## src/rtl/sdram_pkg.sv

```systemverilog
// Shared SDRAM controller definitions: command encodings {cs_n,ras_n,cas_n,we_n},
// refresh FSM state encoding and default timing constants.
package sdram_pkg;

  localparam logic [3:0] CMD_NOP  = 4'b0111;
  localparam logic [3:0] CMD_PRE  = 4'b0010;
  localparam logic [3:0] CMD_AREF = 4'b0001;
  localparam logic [3:0] CMD_ACT  = 4'b0011;
  localparam logic [3:0] CMD_RD   = 4'b0101;
  localparam logic [3:0] CMD_WR   = 4'b0100;
  localparam logic [3:0] CMD_MRS  = 4'b0000;

  localparam int DEF_REF_INTERVAL = 750;
  localparam int DEF_T_RP         = 2;
  localparam int DEF_T_RFC        = 7;

  typedef enum logic [2:0] {
    ST_IDLE,
    ST_PRE,
    ST_TRP_WAIT,
    ST_AREF,
    ST_TRFC_WAIT,
    ST_END
  } aref_state_t;

endpackage

```

## src/rtl/sdram_ref_timer.sv

```systemverilog
// Refresh interval timer gated by first init_end, plus saturating owed-refresh counter.
// Tick and issue both take effect on the same edge; a tick lost at saturation sets a sticky flag.
module sdram_ref_timer
  import sdram_pkg::*;
#(
  parameter int REF_INTERVAL = DEF_REF_INTERVAL,
  parameter int MAX_PEND     = 8
) (
  input  logic                          i_clk,
  input  logic                          i_rst_n,
  input  logic                          i_tick_en,
  input  logic                          i_issue,
  output logic [$clog2(MAX_PEND+1)-1:0] o_pending,
  output logic                          o_overflow
);

  localparam int TW = (REF_INTERVAL > 2) ? $clog2(REF_INTERVAL) : 1;
  localparam int PW = $clog2(MAX_PEND+1);

  logic          r_started;
  logic [TW-1:0] r_timer;
  logic [PW-1:0] r_pending;
  logic          r_overflow;
  logic          w_tick;
  logic          w_full;

  assign w_tick = r_started && (r_timer == TW'(REF_INTERVAL-1));
  assign w_full = (r_pending == PW'(MAX_PEND));

  always_ff @(posedge i_clk or negedge i_rst_n) begin
    if (!i_rst_n) begin
      r_started  <= 1'b0;
      r_timer    <= '0;
      r_pending  <= '0;
      r_overflow <= 1'b0;
    end else begin
      // Sticky: a later drop of init_end does not stop refresh accounting.
      if (i_tick_en) r_started <= 1'b1;
      if (r_started) r_timer <= w_tick ? '0 : r_timer + 1'b1;
      if (w_tick && !i_issue) begin
        if (w_full) r_overflow <= 1'b1;
        else        r_pending  <= r_pending + 1'b1;
      end else if (i_issue && !w_tick) begin
        r_pending <= r_pending - 1'b1;
      end
    end
  end

  assign o_pending  = r_pending;
  assign o_overflow = r_overflow;

endmodule

```

## src/rtl/sdram_a_ref_multi.sv

```systemverilog
// Auto-refresh generator: on grant issues PRECHARGE-ALL then up to MAX_BURST AUTO-REFRESHes.
// PRE at c0, AREF k at c0+T_RP+k*T_RFC, a_ref_end at c0+T_RP+n*T_RFC; grant only sampled in IDLE.
module sdram_a_ref_multi
  import sdram_pkg::*;
#(
  parameter int REF_INTERVAL = DEF_REF_INTERVAL,
  parameter int T_RP         = DEF_T_RP,
  parameter int T_RFC        = DEF_T_RFC,
  parameter int MAX_PEND     = 8,
  parameter int MAX_BURST    = 4,
  parameter int URGENT_TH    = 6,
  parameter int ADDR_W       = 13,
  parameter int BA_W         = 2
) (
  input  logic                          sys_clk,
  input  logic                          sys_rst_n,
  input  logic                          init_end,
  input  logic                          a_ref_en,
  output logic                          a_ref_req,
  output logic                          a_ref_urgent,
  output logic [3:0]                    a_ref_cmd,
  output logic [BA_W-1:0]               a_ref_ba,
  output logic [ADDR_W-1:0]             a_ref_addr,
  output logic                          a_ref_end,
  output logic [$clog2(MAX_PEND+1)-1:0] ref_pending,
  output logic                          ref_overflow
);

  localparam int PW   = $clog2(MAX_PEND+1);
  localparam int BW   = $clog2(MAX_BURST+1);
  localparam int WMAX = (T_RFC > T_RP) ? T_RFC : T_RP;
  localparam int CW   = (WMAX > 2) ? $clog2(WMAX) : 1;

  aref_state_t   r_state, w_state_nxt;
  logic [CW-1:0] r_wait, w_wait_nxt;
  logic [BW-1:0] r_burst_n, w_burst_nxt;
  logic [BW-1:0] r_issued, w_issued_nxt;
  logic [PW-1:0] w_pending;
  logic [3:0]    w_cmd;
  logic          w_issue;
  logic          w_end;

  sdram_ref_timer #(
    .REF_INTERVAL (REF_INTERVAL),
    .MAX_PEND     (MAX_PEND)
  ) u_timer (
    .i_clk      (sys_clk),
    .i_rst_n    (sys_rst_n),
    .i_tick_en  (init_end),
    .i_issue    (w_issue),
    .o_pending  (w_pending),
    .o_overflow (ref_overflow)
  );

  always_ff @(posedge sys_clk or negedge sys_rst_n) begin
    if (!sys_rst_n) begin
      r_state   <= ST_IDLE;
      r_wait    <= '0;
      r_burst_n <= '0;
      r_issued  <= '0;
    end else begin
      r_state   <= w_state_nxt;
      r_wait    <= w_wait_nxt;
      r_burst_n <= w_burst_nxt;
      r_issued  <= w_issued_nxt;
    end
  end

  always_comb begin
    w_state_nxt  = r_state;
    w_wait_nxt   = r_wait;
    w_burst_nxt  = r_burst_n;
    w_issued_nxt = r_issued;
    w_cmd        = CMD_NOP;
    w_issue      = 1'b0;
    w_end        = 1'b0;
    unique case (r_state)
      ST_IDLE: begin
        if (a_ref_en && (w_pending != '0)) begin
          w_burst_nxt  = (w_pending > PW'(MAX_BURST)) ? BW'(MAX_BURST) : BW'(w_pending);
          w_issued_nxt = '0;
          w_state_nxt  = ST_PRE;
        end
      end
      ST_PRE: begin
        w_cmd       = CMD_PRE;
        w_wait_nxt  = '0;
        w_state_nxt = (T_RP > 1) ? ST_TRP_WAIT : ST_AREF;
      end
      ST_TRP_WAIT: begin
        if (r_wait == CW'(T_RP-2)) w_state_nxt = ST_AREF;
        else                       w_wait_nxt  = r_wait + 1'b1;
      end
      ST_AREF: begin
        w_cmd        = CMD_AREF;
        w_issue      = 1'b1;
        w_issued_nxt = r_issued + 1'b1;
        w_wait_nxt   = '0;
        if (T_RFC > 1) w_state_nxt = ST_TRFC_WAIT;
        else           w_state_nxt = (w_issued_nxt < r_burst_n) ? ST_AREF : ST_END;
      end
      ST_TRFC_WAIT: begin
        if (r_wait == CW'(T_RFC-2)) w_state_nxt = (r_issued < r_burst_n) ? ST_AREF : ST_END;
        else                        w_wait_nxt  = r_wait + 1'b1;
      end
      ST_END: begin
        w_end       = 1'b1;
        w_state_nxt = ST_IDLE;
      end
      default: w_state_nxt = ST_IDLE;
    endcase
  end

  // All-ones address keeps A10 high for PRECHARGE-ALL.
  assign a_ref_cmd    = w_cmd;
  assign a_ref_ba     = '1;
  assign a_ref_addr   = '1;
  assign a_ref_end    = w_end;
  assign a_ref_req    = (r_state == ST_IDLE) && (w_pending != '0);
  assign a_ref_urgent = (w_pending >= PW'(URGENT_TH));
  assign ref_pending  = w_pending;

endmodule

```

## config.mk

```make
export PLATFORM = ihp-sg13g2
export DESIGN_NAME = sdram_a_ref_multi
export DESIGN_NICKNAME = d
export VERILOG_FILES = /design/src/rtl/sdram_pkg.sv /design/src/rtl/sdram_ref_timer.sv /design/src/rtl/sdram_a_ref_multi.sv
export SDC_FILE = /design/constraint.sdc
export NUM_CORES = 1
export LEC_CHECK = 0
export BUFFER_PORTS_ARGS = -buffer_cell sg13g2_buf_2
export CAP_MARGIN = 25
export CORE_AREA = 20 20 113 116
export DETAILED_ROUTE_END_ITERATION = 8
export DIE_AREA = 0 0 133 136
export SLEW_MARGIN = 5
export SYNTH_ARGS = -nofsm -noshare
export SYNTH_HDL_FRONTEND = slang
export SYNTH_HIERARCHICAL = 1
export SYNTH_SLANG_ARGS = --single-unit
```

## constraint.sdc

```tcl
create_clock -name sys_clk -period 1.45 [get_ports sys_clk]
set_clock_uncertainty 0.2 [all_clocks]
set_input_delay 0.2175 -clock sys_clk [delete_from_list [all_inputs] [get_ports sys_clk]]
set_output_delay 0.2175 -clock sys_clk [all_outputs]
set_load 0.01 [all_outputs]
```

==> results.md, run 1 <==
| Metric | This run |
|:---|:---|
| Combinational group share of total power | 31.6% |
| Core area | 8400 sq um |
| Detailed-route wire length | 4760 um |
| WP data arrival | 0.91 ns |
| Classification of the worst setup path | reg -> out |
| Leading cell types by total area after synthesis | sg13g2_dfrbpq_1, sg13g2_buf_1, sg13g2_nand2b_1 |
| DIE AREA | 18,100 sq um |
| Total track usage | 3.83% |
| Area grow syn2layout | 8.64% |
| Number of buffers on the longest clock path | 2 |
| Number of standard cells in the layout, taps in and fillers out | 221 |
| Die H | 136 um |
| Sw Share | 28.9% |
| Top cell type by total area after synthesis | sg13g2_dfrbpq_1 |
| Routed WL per cell | 21.6 um |
| Maximum Capacitance Violations | 0 |
| Crit path max fanout | 6 |
| Top-level port count | 31 |
| Violation count after the first detailed-routing iteration | 62 |
| Number of global-route vias before repair | 1,292 |
| Top post-synthesis cells by count | sg13g2_dfrbpq_1, sg13g2_buf_1, sg13g2_nor2_1 |
| Critical path buffers and inverters | 2 |
| Sink count of the clock tree | 28 |
| Area after detailed placement | 3100 sq um |
| Post-synth cell types | 32 |
| Largest incremental delay on the critical path | 0.22 ns |
| Detailed-route vias per instance | 5.70 |
| Count of buffers from port buffering | 14 |
| Routed length on Metal4 | 45 um |
| Sequential power share | 58.0% |
| Top Metal Used | Metal4 |
| Total setup buffers inserted after CTS | 0 |
| Tap Count | 0 |
| Headroom to the max-slew limit | 90.9% |
| Horizontal die dimension | 133 um |
| Cell with the most instances after synthesis | sg13g2_dfrbpq_1 |
| Max-fanout violation count | 0 |
| Placed Instances | 215 |
| Post-route minimum period | 1.33 ns |
| Synth top area share | 46.6% |
| Category of cells accounting for the largest share of critical-path delay | simple AND/OR/NAND/NOR gates |
| Insertion delay of the later-clocked pin in the worst-skew pair | 0.19 ns |
| Syn Inst Count | 189 |
| Result of the run | finished clean |
| CP Capture Type | output pin |
| Yosys warning total | 4 |
| Synthesized area per cell | 15.6 sq um |
| Fmax | 0.752 GHz |
| Final clock period utilization by the worst path | 91.7% |
| Pins Over Slew Limit | 0 |
| Proportion of synthesized chip area in sequential cells | 46.6% |
| TritonCTS Buffers | 5 |
| Number of nets with antenna violations after detailed routing | 0 |
| Clock transition at path regs | 0.05 ns |
| Actual slew at the worst max-slew pin | 0.227 ns |
| Synth Register Bits | 28 |
| Cell-internal power | 1940 uW |
| CTS tree | built |
| Share of final-layout standard cells stronger than drive strength 1 | 13.1% |
| Metal2 wire length | 2420 um |
| Data required time of the worst path | 1.03 ns |
| Largest net degree at the start of global routing | 9 |
| Pre-Repair DR Iteration Count | 4 |
| Routed length on Metal3 | 2300 um |
| Total Nets Final | 227 |
| Antenna cells | 0 |
| Worst hold path class | in -> async |
| Critical Path Start Type | flip-flop |
| Commonest register cell after synthesis | sg13g2_dfrbpq_1 |
| GRT Residual Overflow | 0 |
| Leakage | 0.332 uW |
| Row cnt | 24 |
| Summed instance area of the synthesized netlist | 2940 sq um |
| RSZ-0062 raised after global routing | false |
| Layout filler cell count | 565 |
| Global-route wire length before repair | 7760 um |
| Final setup violating endpoints | 0 |
| Final instance area | 3200 sq um |
| Clock group share of total power | 10.4% |
| H-tree depth | 2 |
| VDD IR max | 6.40 mV |
| Total power divided by cell area | 853 nW/um^2 |
| Starting density of the core | 35.0% |
| Clock Root Buffer | sg13g2_buf_4 |
| Critical path cell sequence | or2_1, buf_1, nor3_1, buf_2 |
| Total vias in the final route | 1,260 |
| Number of hold-slack violations in the final timing report | 0 |
| DRC errors left | 0 |
| CP max stage cell | sg13g2_dfrbpq_1 |
| Setup_tns | 0 ns |
| Detailed-placement wirelength estimate | 3810 um |
| GPL Wtd Cong | 0.502 |
| NetSw | 787 uW |
| Number of antenna violations at the first check in global routing | 0 |
[power groups by stage]
stage	clock [uW]	combinational [uW]	sequential, uW
2_1_floorplan	0	615	1600
3_3_place_gp	0	847	1590
3_5_place_dp	0	865	1600
4_1_cts	292	869	1580
5_1_grt	314	971	1600
6_report	283	861	1580
[through the flow]
| step | util [%] | setup slack (ns) | hold slack (ns) | power (uW) |
|---|---|---|---|---|
| floorplan | - | 0.143 | 0.0605 | 2210 |
| global placement | 36.9 | 0.152 | 0.0778 | 2440 |
| detailed placement | 36.9 | 0.100 | 0.0780 | 2460 |
| CTS | 38.0 | 0.0883 | 0.0390 | 2740 |
| global route | 38.0 | 0.0169 | 0.0400 | 2890 |
| finish | 38.0 | 0.120 | 0.0360 | 2730 |
[kinds of logic after synthesis]
| family | count (synthesis) | synth area share (%) |
|---|---|---|
| AND/OR/NAND/NOR | 84 | 26.3 |
| buffers and inverters | 34 | 9.50 |
| flip-flops | 28 | 46.6 |
| AO/OA/AOI/OAI | 25 | 8.51 |
| XOR/XNOR | 12 | 5.92 |
| multiplexers | 4 | 2.65 |
| other | 2 | 0.494 |
[area by class of cell]
class	count	area [sq um]	share of cell area, %
Clock buffer	5	72.6	2.27
Inverter	10	54.4	1.70
Multi-Input combinational cell	125	1280	39.9
Sequential cell	28	1370	42.9
Tie cell	16	116	3.63
Timing Repair Buffer	37	305	9.54
[cell usage in the layout (no fill, tap or decap), types with 2 or more instances in the layout]
cell / instances
sg13g2_buf_4: 5
sg13g2_a22oi_1: 3
sg13g2_or2_1: 4
sg13g2_buf_2: 15
sg13g2_nand4_1: 5
sg13g2_nor4_2: 2
sg13g2_a21oi_2: 2
sg13g2_mux2_2: 3
sg13g2_inv_1: 10
sg13g2_tiehi: 15
sg13g2_nor2b_1: 5
sg13g2_nand3_1: 12
sg13g2_a21oi_1: 5
sg13g2_dfrbpq_1: 28
sg13g2_nand3b_1: 2
sg13g2_nor2_1: 16
sg13g2_a21o_1: 2
sg13g2_nor3_1: 5
sg13g2_or2_2: 2
sg13g2_buf_1: 21
sg13g2_and3_1: 2
sg13g2_nand2b_1: 13
sg13g2_nand2_1: 13
sg13g2_xor2_1: 6
sg13g2_xnor2_1: 6
sg13g2_o21ai_1: 13
[worst paths after layout]
| check | from | slack, ns | endpoint | depth (start not counted) |
|---|---|---|---|---|
| max | r_state[0] | 0.12 | a_ref_req | 4 |
| max reg2reg | u_timer/r_timer[6] | 0.13 | u_timer/o_pending[0] | 6 |
| min | sys_rst_n | 0.04 | u_timer/r_timer[8] | 1 |
| min in group sys_clk | r_burst_n[0] | 0.09 | r_burst_n[0] | 2 |
| max in group asynchronous | sys_rst_n | 0.72 | r_burst_n[0] | 2 |
| min reg2reg | r_burst_n[0] | 0.09 | r_burst_n[0] | 2 |
[per-layer routing]
metal   up-vias  global-route usage [%]
Metal5        -                       0
Metal4        0                       0
Metal3        6                    6.40
Metal2      569                    9.31
Metal1      685                       -
[sequential cells by signal, summed over array words and instances (netlist names)]
name                cells
u_timer/r_timer        10
u_timer/o_pending       4
r_burst_n               3
u_timer/r_started       1
u_timer/o_overflow      1
r_state                 3
r_issued                3
r_wait                  3
[worst register-to-register path: stages (launching register included)]
cell and delay, ns:
sg13g2_dfrbpq_1 0.22, sg13g2_nand4_1 0.15, sg13g2_nor4_2 0.19, sg13g2_buf_2 0.16, sg13g2_buf_1 0.11, sg13g2_nand2b_1 0.08
sg13g2_nand4_1 0.09
[timing repair]
item,4_1_cts,5_1_grt
setup endpoints to repair,0,1
endpoints found under the hold margin,1,0
gates resized for setup,0,1
hold buffers,1,0
No activity file was read; power rests on OpenSTA's default activity.
==> run 2, diff against run 1 <==
CORE_AREA = 18 18 111 114   (was 20 20 113 116)
DIE_AREA = 0 0 129 132   (was 0 0 133 136)
==> results.md, run 2 (synthesis gave the netlist of run 1 again) <==
| Metric | This run | vs previous |
|:---|:---|:---|
| Peak-usage layer in the global routing report | Metal2 | unchanged |
| Pre-Repair DR Iteration Count | 4 | unchanged |
| CTS tree | built | unchanged |
| Final instance area | 3200 sq um | about the same |
| Row cnt | 25 | was 24 |
| Fmax | 0.749 GHz | was 0.752 GHz |
| Total Nets Final | 227 | unchanged |
| Top-level port count | 31 | unchanged |
| Leading cell types in the layout, fill and taps excluded | sg13g2_dfrbpq_1, sg13g2_buf_1, sg13g2_nor2_1, sg13g2_buf_2, sg13g2_tiehi | was sg13g2_dfrbpq_1, sg13g2_buf_1, sg13g2_nor2_1, sg13g2_tiehi, sg13g2_buf_2 |
| Detailed-placement wirelength estimate | 3570 um | was 3810 um |
| DRC errors left | 0 | unchanged |
| Actual slew at the worst max-slew pin | 0.237 ns | was 0.227 ns |
| Pins Over Slew Limit | 0 | unchanged |
| Metal2 wire length | 2590 um | was 2420 um |
| Placed Instances | 215 | unchanged |
| Most common cell after layout, fill and taps aside | sg13g2_dfrbpq_1 | unchanged |
| H-tree depth | 2 | unchanged |
| Count of buffers from port buffering | 14 | unchanged |
| Sink count of the clock tree | 28 | unchanged |
| GRT Residual Overflow | 0 | unchanged |
| Core area | 8750 sq um | was 8400 sq um |
| Tap Count | 0 | unchanged |
| Final setup violating endpoints | 0 | unchanged |
| Share of final-layout standard cells stronger than drive strength 1 | 14.0% | was 13.1% |
| Detailed-route vias per instance | 5.73 | was 5.70 |
| Final clock period utilization by the worst path | 92.0% | was 91.7% |
| Clock Root Buffer | sg13g2_buf_4 | unchanged |
| Largest net degree at the start of global routing | 9 | unchanged |
| GR Util Metal2 | 9.94% | was 9.31% |
| Clock group share of total power | 10.4% | about the same |
| Number of hold-slack violations in the final timing report | 0 | unchanged |
| Number of global-route vias before repair | 1,313 | was 1,292 |
| WP data arrival | 0.92 ns | was 0.91 ns |
| Routed length on Metal3 | 1930 um | was 2300 um |
| Total vias in the final route | 1,267 | was 1,260 |
| Horizontal die dimension | 129 um | was 133 um |
| GPL Wtd Cong | 0.489 | was 0.502 |
| Violation count after the first detailed-routing iteration | 46 | was 62 |
| Routed WL per cell | 20.7 um | was 21.6 um |
| Die H | 132 um | was 136 um |
| Critical Path Start Type | flip-flop | unchanged |
| CP Capture Type | output pin | unchanged |
| Worst hold path class | in -> async | unchanged |
| Area after detailed placement | 3110 sq um | was 3100 sq um |
| Starting density of the core | 33.6% | was 35.0% |
| Leakage | 0.358 uW | was 0.332 uW |
| Number of nets with antenna violations after detailed routing | 0 | unchanged |
| Detailed-route wire length | 4580 um | was 4760 um |
| Number of buffers on the longest clock path | 2 | unchanged |
| Number of antenna violations at the first check in global routing | 0 | unchanged |
| Setup_tns | 0 ns | unchanged |
| Sequential power share | 58.4% | was 58.0% |
| Total power divided by cell area | 849 nW/um^2 | was 853 nW/um^2 |
| Insertion delay of the later-clocked pin in the worst-skew pair | 0.20 ns | was 0.19 ns |
| Data required time of the worst path | 1.03 ns | about the same |
| DIE AREA | 17,000 sq um | was 18,100 sq um |
| Metal4 usage in global routing | 0% | unchanged |
| Number of standard cells in the layout, taps in and fillers out | 221 | unchanged |
| Combinational group share of total power | 31.2% | was 31.6% |
| Number of flip-flops in the largest register | 10 | unchanged |
| Total track usage | 3.94% | was 3.83% |
| RSZ-0062 raised after global routing | false | unchanged |
| Routed length on Metal4 | 66 um | was 45 um |
| Final-layout worst hold slack | 0.0552 ns | was 0.0360 ns |
| Area grow syn2layout | 8.76% | was 8.64% |
| Result of the run | finished clean | unchanged |
| Cell-internal power | 1940 uW | about the same |
| Headroom to the max-slew limit | 90.5% | was 90.9% |
| Maximum Capacitance Violations | 0 | unchanged |
| Global-route wire length before repair | 7640 um | was 7760 um |
| Post-layout utilization of the core | 36.5% | was 38.0% |
| Fraction of Metal3 tracks used by global routing | 6.19% | was 6.40% |
| Post-route minimum period | 1.33 ns | about the same |
| Largest reg by FF count | u_timer/r_timer | unchanged |
| VDD IR max | 12.3 mV | was 6.40 mV |
| Classification of the worst setup path | reg -> out | unchanged |
| Max-fanout violation count | 0 | unchanged |
| NetSw | 779 uW | was 787 uW |
| Crit path max fanout | 8 | was 6 |
| Clock transition at path regs | 0.05 ns | about the same |
| Antenna cells | 0 | unchanged |
| TritonCTS Buffers | 5 | unchanged |
| Sw Share | 28.7% | was 28.9% |
[run 2: changes by cell type in the layout (fill, tap and decap cells not counted)]
cell	previous run	this run
sg13g2_buf_1	21	20
sg13g2_inv_2	0	1
sg13g2_buf_2	15	16
sg13g2_inv_1	10	9
[run 2: path summary, 6_finish.rpt]
check                                    from                    to  slack (ns)  cells past startpoint
max                                r_state[0]             a_ref_req        0.12                      4
min                                 sys_rst_n          r_burst_n[1]        0.06                      1
max reg2reg                u_timer/r_timer[6]  u_timer/o_pending[0]        0.12                      6
min reg2reg                u_timer/o_overflow    u_timer/o_overflow        0.09                      1
max in group asynchronous           sys_rst_n           r_issued[2]        0.69                      2
min in group sys_clk       u_timer/o_overflow    u_timer/o_overflow        0.09                      1
[run 2: final cells by class]
cell class	instances	area, sq um
tie	16	116
inverter	10	56.2
sequential	28	1370
timing repair buffer	37	307
clock buffer	5	72.6
fill	568	5560
multi-input combinational	125	1280
[run 2: worst max-delay path: stages (launching register included)]
cell	delay [ns]
sg13g2_dfrbpq_1	0.24
sg13g2_or2_1	0.13
sg13g2_buf_1	0.12
sg13g2_nor3_1	0.11
sg13g2_buf_2	0.11
[run 2: power by group through the flow]
stage               clock (uW)  sequential, uW  combinational [uW]
finish                     281            1590                 848
global route               319            1620                 959
CTS                        289            1590                 852
detailed placement           0            1600                 845
global placement             0            1600                 834
floorplan                    0            1600                 615
[run 2: per-stage QoR]
| stage | power (uW) | setup slack [ns] |
|---|---|---|
| 6_report | 2720 | 0.115 |
| 5_1_grt | 2900 | 0.0105 |
| 4_1_cts | 2730 | 0.0939 |
| 3_5_place_dp | 2450 | 0.105 |
| 3_3_place_gp | 2430 | 0.147 |
| 2_1_floorplan | 2210 | 0.143 |
[run 2: what timing repair did]
action,4_1_cts,5_1_grt
setup endpoints to repair,0,2
hold endpoints to repair,1,0
hold buffers,1,0
gates resized for setup,0,1
setup buffers,0,0
[run 2: metal layers]
| metal | up-vias | part of all wire [%] |
|---|---|---|
| Metal1 | 687 | - |
| Metal5 | - | 0 |
| Metal2 | 568 | 57 |
| Metal4 | 0 | 1.4 |
| Metal3 | 12 | 42 |
==> run 3, diff against run 2 <==
BUFFER_PORTS_ARGS = -buffer_cell sg13g2_buf_1   (was -buffer_cell sg13g2_buf_2)
CTS_CLUSTER_SIZE = 5   (was default)
==> results.md, run 3 (synthesis gave the netlist of run 1 again) <==
| Metric | This run | vs previous |
|:---|:---|:---|
| Largest net degree at the start of global routing | 9 | unchanged |
| Total power divided by cell area | 849 nW/um^2 | about the same |
| Total track usage | 3.73% | was 3.94% |
| Classification of the worst setup path | reg -> reg | was reg -> out |
| Clock transition at path regs | 0.05 ns | about the same |
| Most common cell after layout, fill and taps aside | sg13g2_buf_1 | was sg13g2_dfrbpq_1 |
| Detailed-route vias per instance | 5.60 | was 5.73 |
| Final worst setup slack | 0.106 ns | was 0.115 ns |
| Violation count after the first detailed-routing iteration | 52 | was 46 |
| Row cnt | 25 | unchanged |
| Largest reg by FF count | u_timer/r_timer | unchanged |
| Global-route wire length before repair | 7160 um | was 7640 um |
| CP Capture Type | flip-flop | was output pin |
| Routed WL per cell | 20.3 um | was 20.7 um |
| H-tree depth | 2 | unchanged |
| Leading cell types in the layout, fill and taps excluded | sg13g2_buf_1, sg13g2_dfrbpq_1, sg13g2_nor2_1, sg13g2_tiehi | was sg13g2_dfrbpq_1, sg13g2_buf_1, sg13g2_nor2_1, sg13g2_buf_2, sg13g2_tiehi |
| Layout filler cell count | 577 | was 568 |
| Die H | 132 um | unchanged |
| Post-place setup slack | 0.135 ns | was 0.105 ns |
| GPL Wtd Cong | 0.490 | was 0.489 |
| TritonCTS Buffers | 5 | unchanged |
| Antenna cells | 0 | unchanged |
| Max-fanout violation count | 0 | unchanged |
| Final clock period utilization by the worst path | 92.7% | was 92.0% |
| Setup_tns | 0 ns | unchanged |
| Pre-Repair DR Iteration Count | 4 | unchanged |
| Top-level port count | 31 | unchanged |
| Crit path max fanout | 8 | unchanged |
| Worst hold path class | in -> async | unchanged |
| Final setup violating endpoints | 0 | unchanged |
| Maximum Capacitance Violations | 0 | unchanged |
| Number of flip-flops in the largest register | 10 | unchanged |
| Number of antenna violations at the first check in global routing | 0 | unchanged |
| Number of global-route vias before repair | 1,207 | was 1,313 |
| Fmax | 0.744 GHz | was 0.749 GHz |
| Detailed-route wire length | 4440 um | was 4580 um |
| Critical Path Start Type | flip-flop | unchanged |
| Actual slew at the worst max-slew pin | 0.226 ns | was 0.237 ns |
| DRC errors left | 0 | unchanged |
| Total vias in the final route | 1,227 | was 1,267 |
| Clock Root Buffer | sg13g2_buf_4 | unchanged |
| CTS tree | built | unchanged |
| Multi-input gate area | 1280 sq um | unchanged |
| Number of nets with antenna violations after detailed routing | 0 | unchanged |
| VDD IR max | 5.35 mV | was 12.3 mV |
| Number of standard cells in the layout, taps in and fillers out | 219 | was 221 |
| Core area | 8750 sq um | unchanged |
| Pins Over Slew Limit | 0 | unchanged |
| Insertion delay of the later-clocked pin in the worst-skew pair | 0.20 ns | about the same |
| Total area of sequential cells | 1370 sq um | unchanged |
| Area grow syn2layout | 7.59% | was 8.76% |
| Post-route minimum period | 1.34 ns | was 1.33 ns |
| RSZ-0062 raised after global routing | false | unchanged |
| Total Nets Final | 225 | was 227 |
| Result of the run | finished clean | unchanged |
| Sink count of the clock tree | 28 | unchanged |
| Headroom to the max-slew limit | 91.0% | was 90.5% |
| DIE AREA | 17,000 sq um | unchanged |
| Number of hold-slack violations in the final timing report | 0 | unchanged |
| Horizontal die dimension | 129 um | unchanged |
| Detailed-placement wirelength estimate | 3470 um | was 3570 um |
| Starting density of the core | 33.6% | unchanged |
| Number of buffers on the longest clock path | 2 | unchanged |
| Share of final-layout standard cells stronger than drive strength 1 | 7.76% | was 14.0% |
| Data required time of the worst path | 1.33 ns | was 1.03 ns |
| Placed Instances | 213 | was 215 |
| Tap Count | 0 | unchanged |
| WP data arrival | 1.22 ns | was 0.92 ns |
| Leakage | 0.358 uW | about the same |
| GRT Residual Overflow | 0 | unchanged |
| Count of buffers from port buffering | 14 | unchanged |
==> run 3: power breakdown <==
part	internal [uW]	switching, uW
clock network	128	154
logic	373	448
registers	1420	164
total	1920	766
==> run 3: critical path, stage by stage, from the launching register on <==
cell,delay (ns)
sg13g2_dfrbpq_1,0.22
sg13g2_nand4_1,0.15
sg13g2_nor4_2,0.20
sg13g2_buf_2,0.17
sg13g2_mux2_2,0.20
sg13g2_xnor2_1,0.09
==> run 3: layer usage <==
metal	global-route usage [%]	vias up	wire length, um
Metal5	0	-	0
Metal4	0	0	43
Metal3	5.97	10	1950
Metal2	9.26	539	2450
Metal1	-	678	-
==> run 3: area by class of cell <==
type | instances | area share [%]
multi-input combinational | 125 | 40.3
tie | 16 | 3.67
inverter | 10 | 1.72
clock buffer | 5 | 2.29
sequential | 28 | 43.3
timing repair buffer | 35 | 8.66
==> run 3: worst paths after layout <==
path / to / slack, ns / cells past startpoint / from
min in group sys_clk: u_timer/o_overflow / 0.09 / 1 / u_timer/o_overflow
worst max register to register: u_timer/o_pending[3] / 0.11 / 5 / u_timer/r_timer[6]
worst max-delay path: u_timer/o_pending[3] / 0.11 / 5 / u_timer/r_timer[6]
worst min register to register: u_timer/o_overflow / 0.09 / 1 / u_timer/o_overflow
worst min-delay path: u_timer/r_timer[9] / 0.09 / 1 / sys_rst_n
max in group asynchronous: u_timer/r_timer[6] / 0.60 / 3 / sys_rst_n
==> run 3: timing repair <==
action,4_1_cts,5_1_grt
hold buffers,1,0
endpoints found under the hold margin,1,0
resized for setup,0,0
setup buffers,0,0
==> run 3: through the flow <==
| step | hold slack, ns | total power (uW) | utilization [%] | area, sq um |
|---|---|---|---|---|
| 4_1_cts | 0.0913 | 2720 | 36.1 | 3160 |
| 3_5_place_dp | 0.0789 | 2430 | 35.1 | 3080 |
| 2_1_floorplan | 0.0605 | 2210 | - | 3040 |
| 3_3_place_gp | 0.0747 | 2420 | 35.1 | 3080 |
| 6_report | 0.0884 | 2690 | 36.1 | 3160 |
| 5_1_grt | 0.105 | 2870 | 36.1 | 3160 |
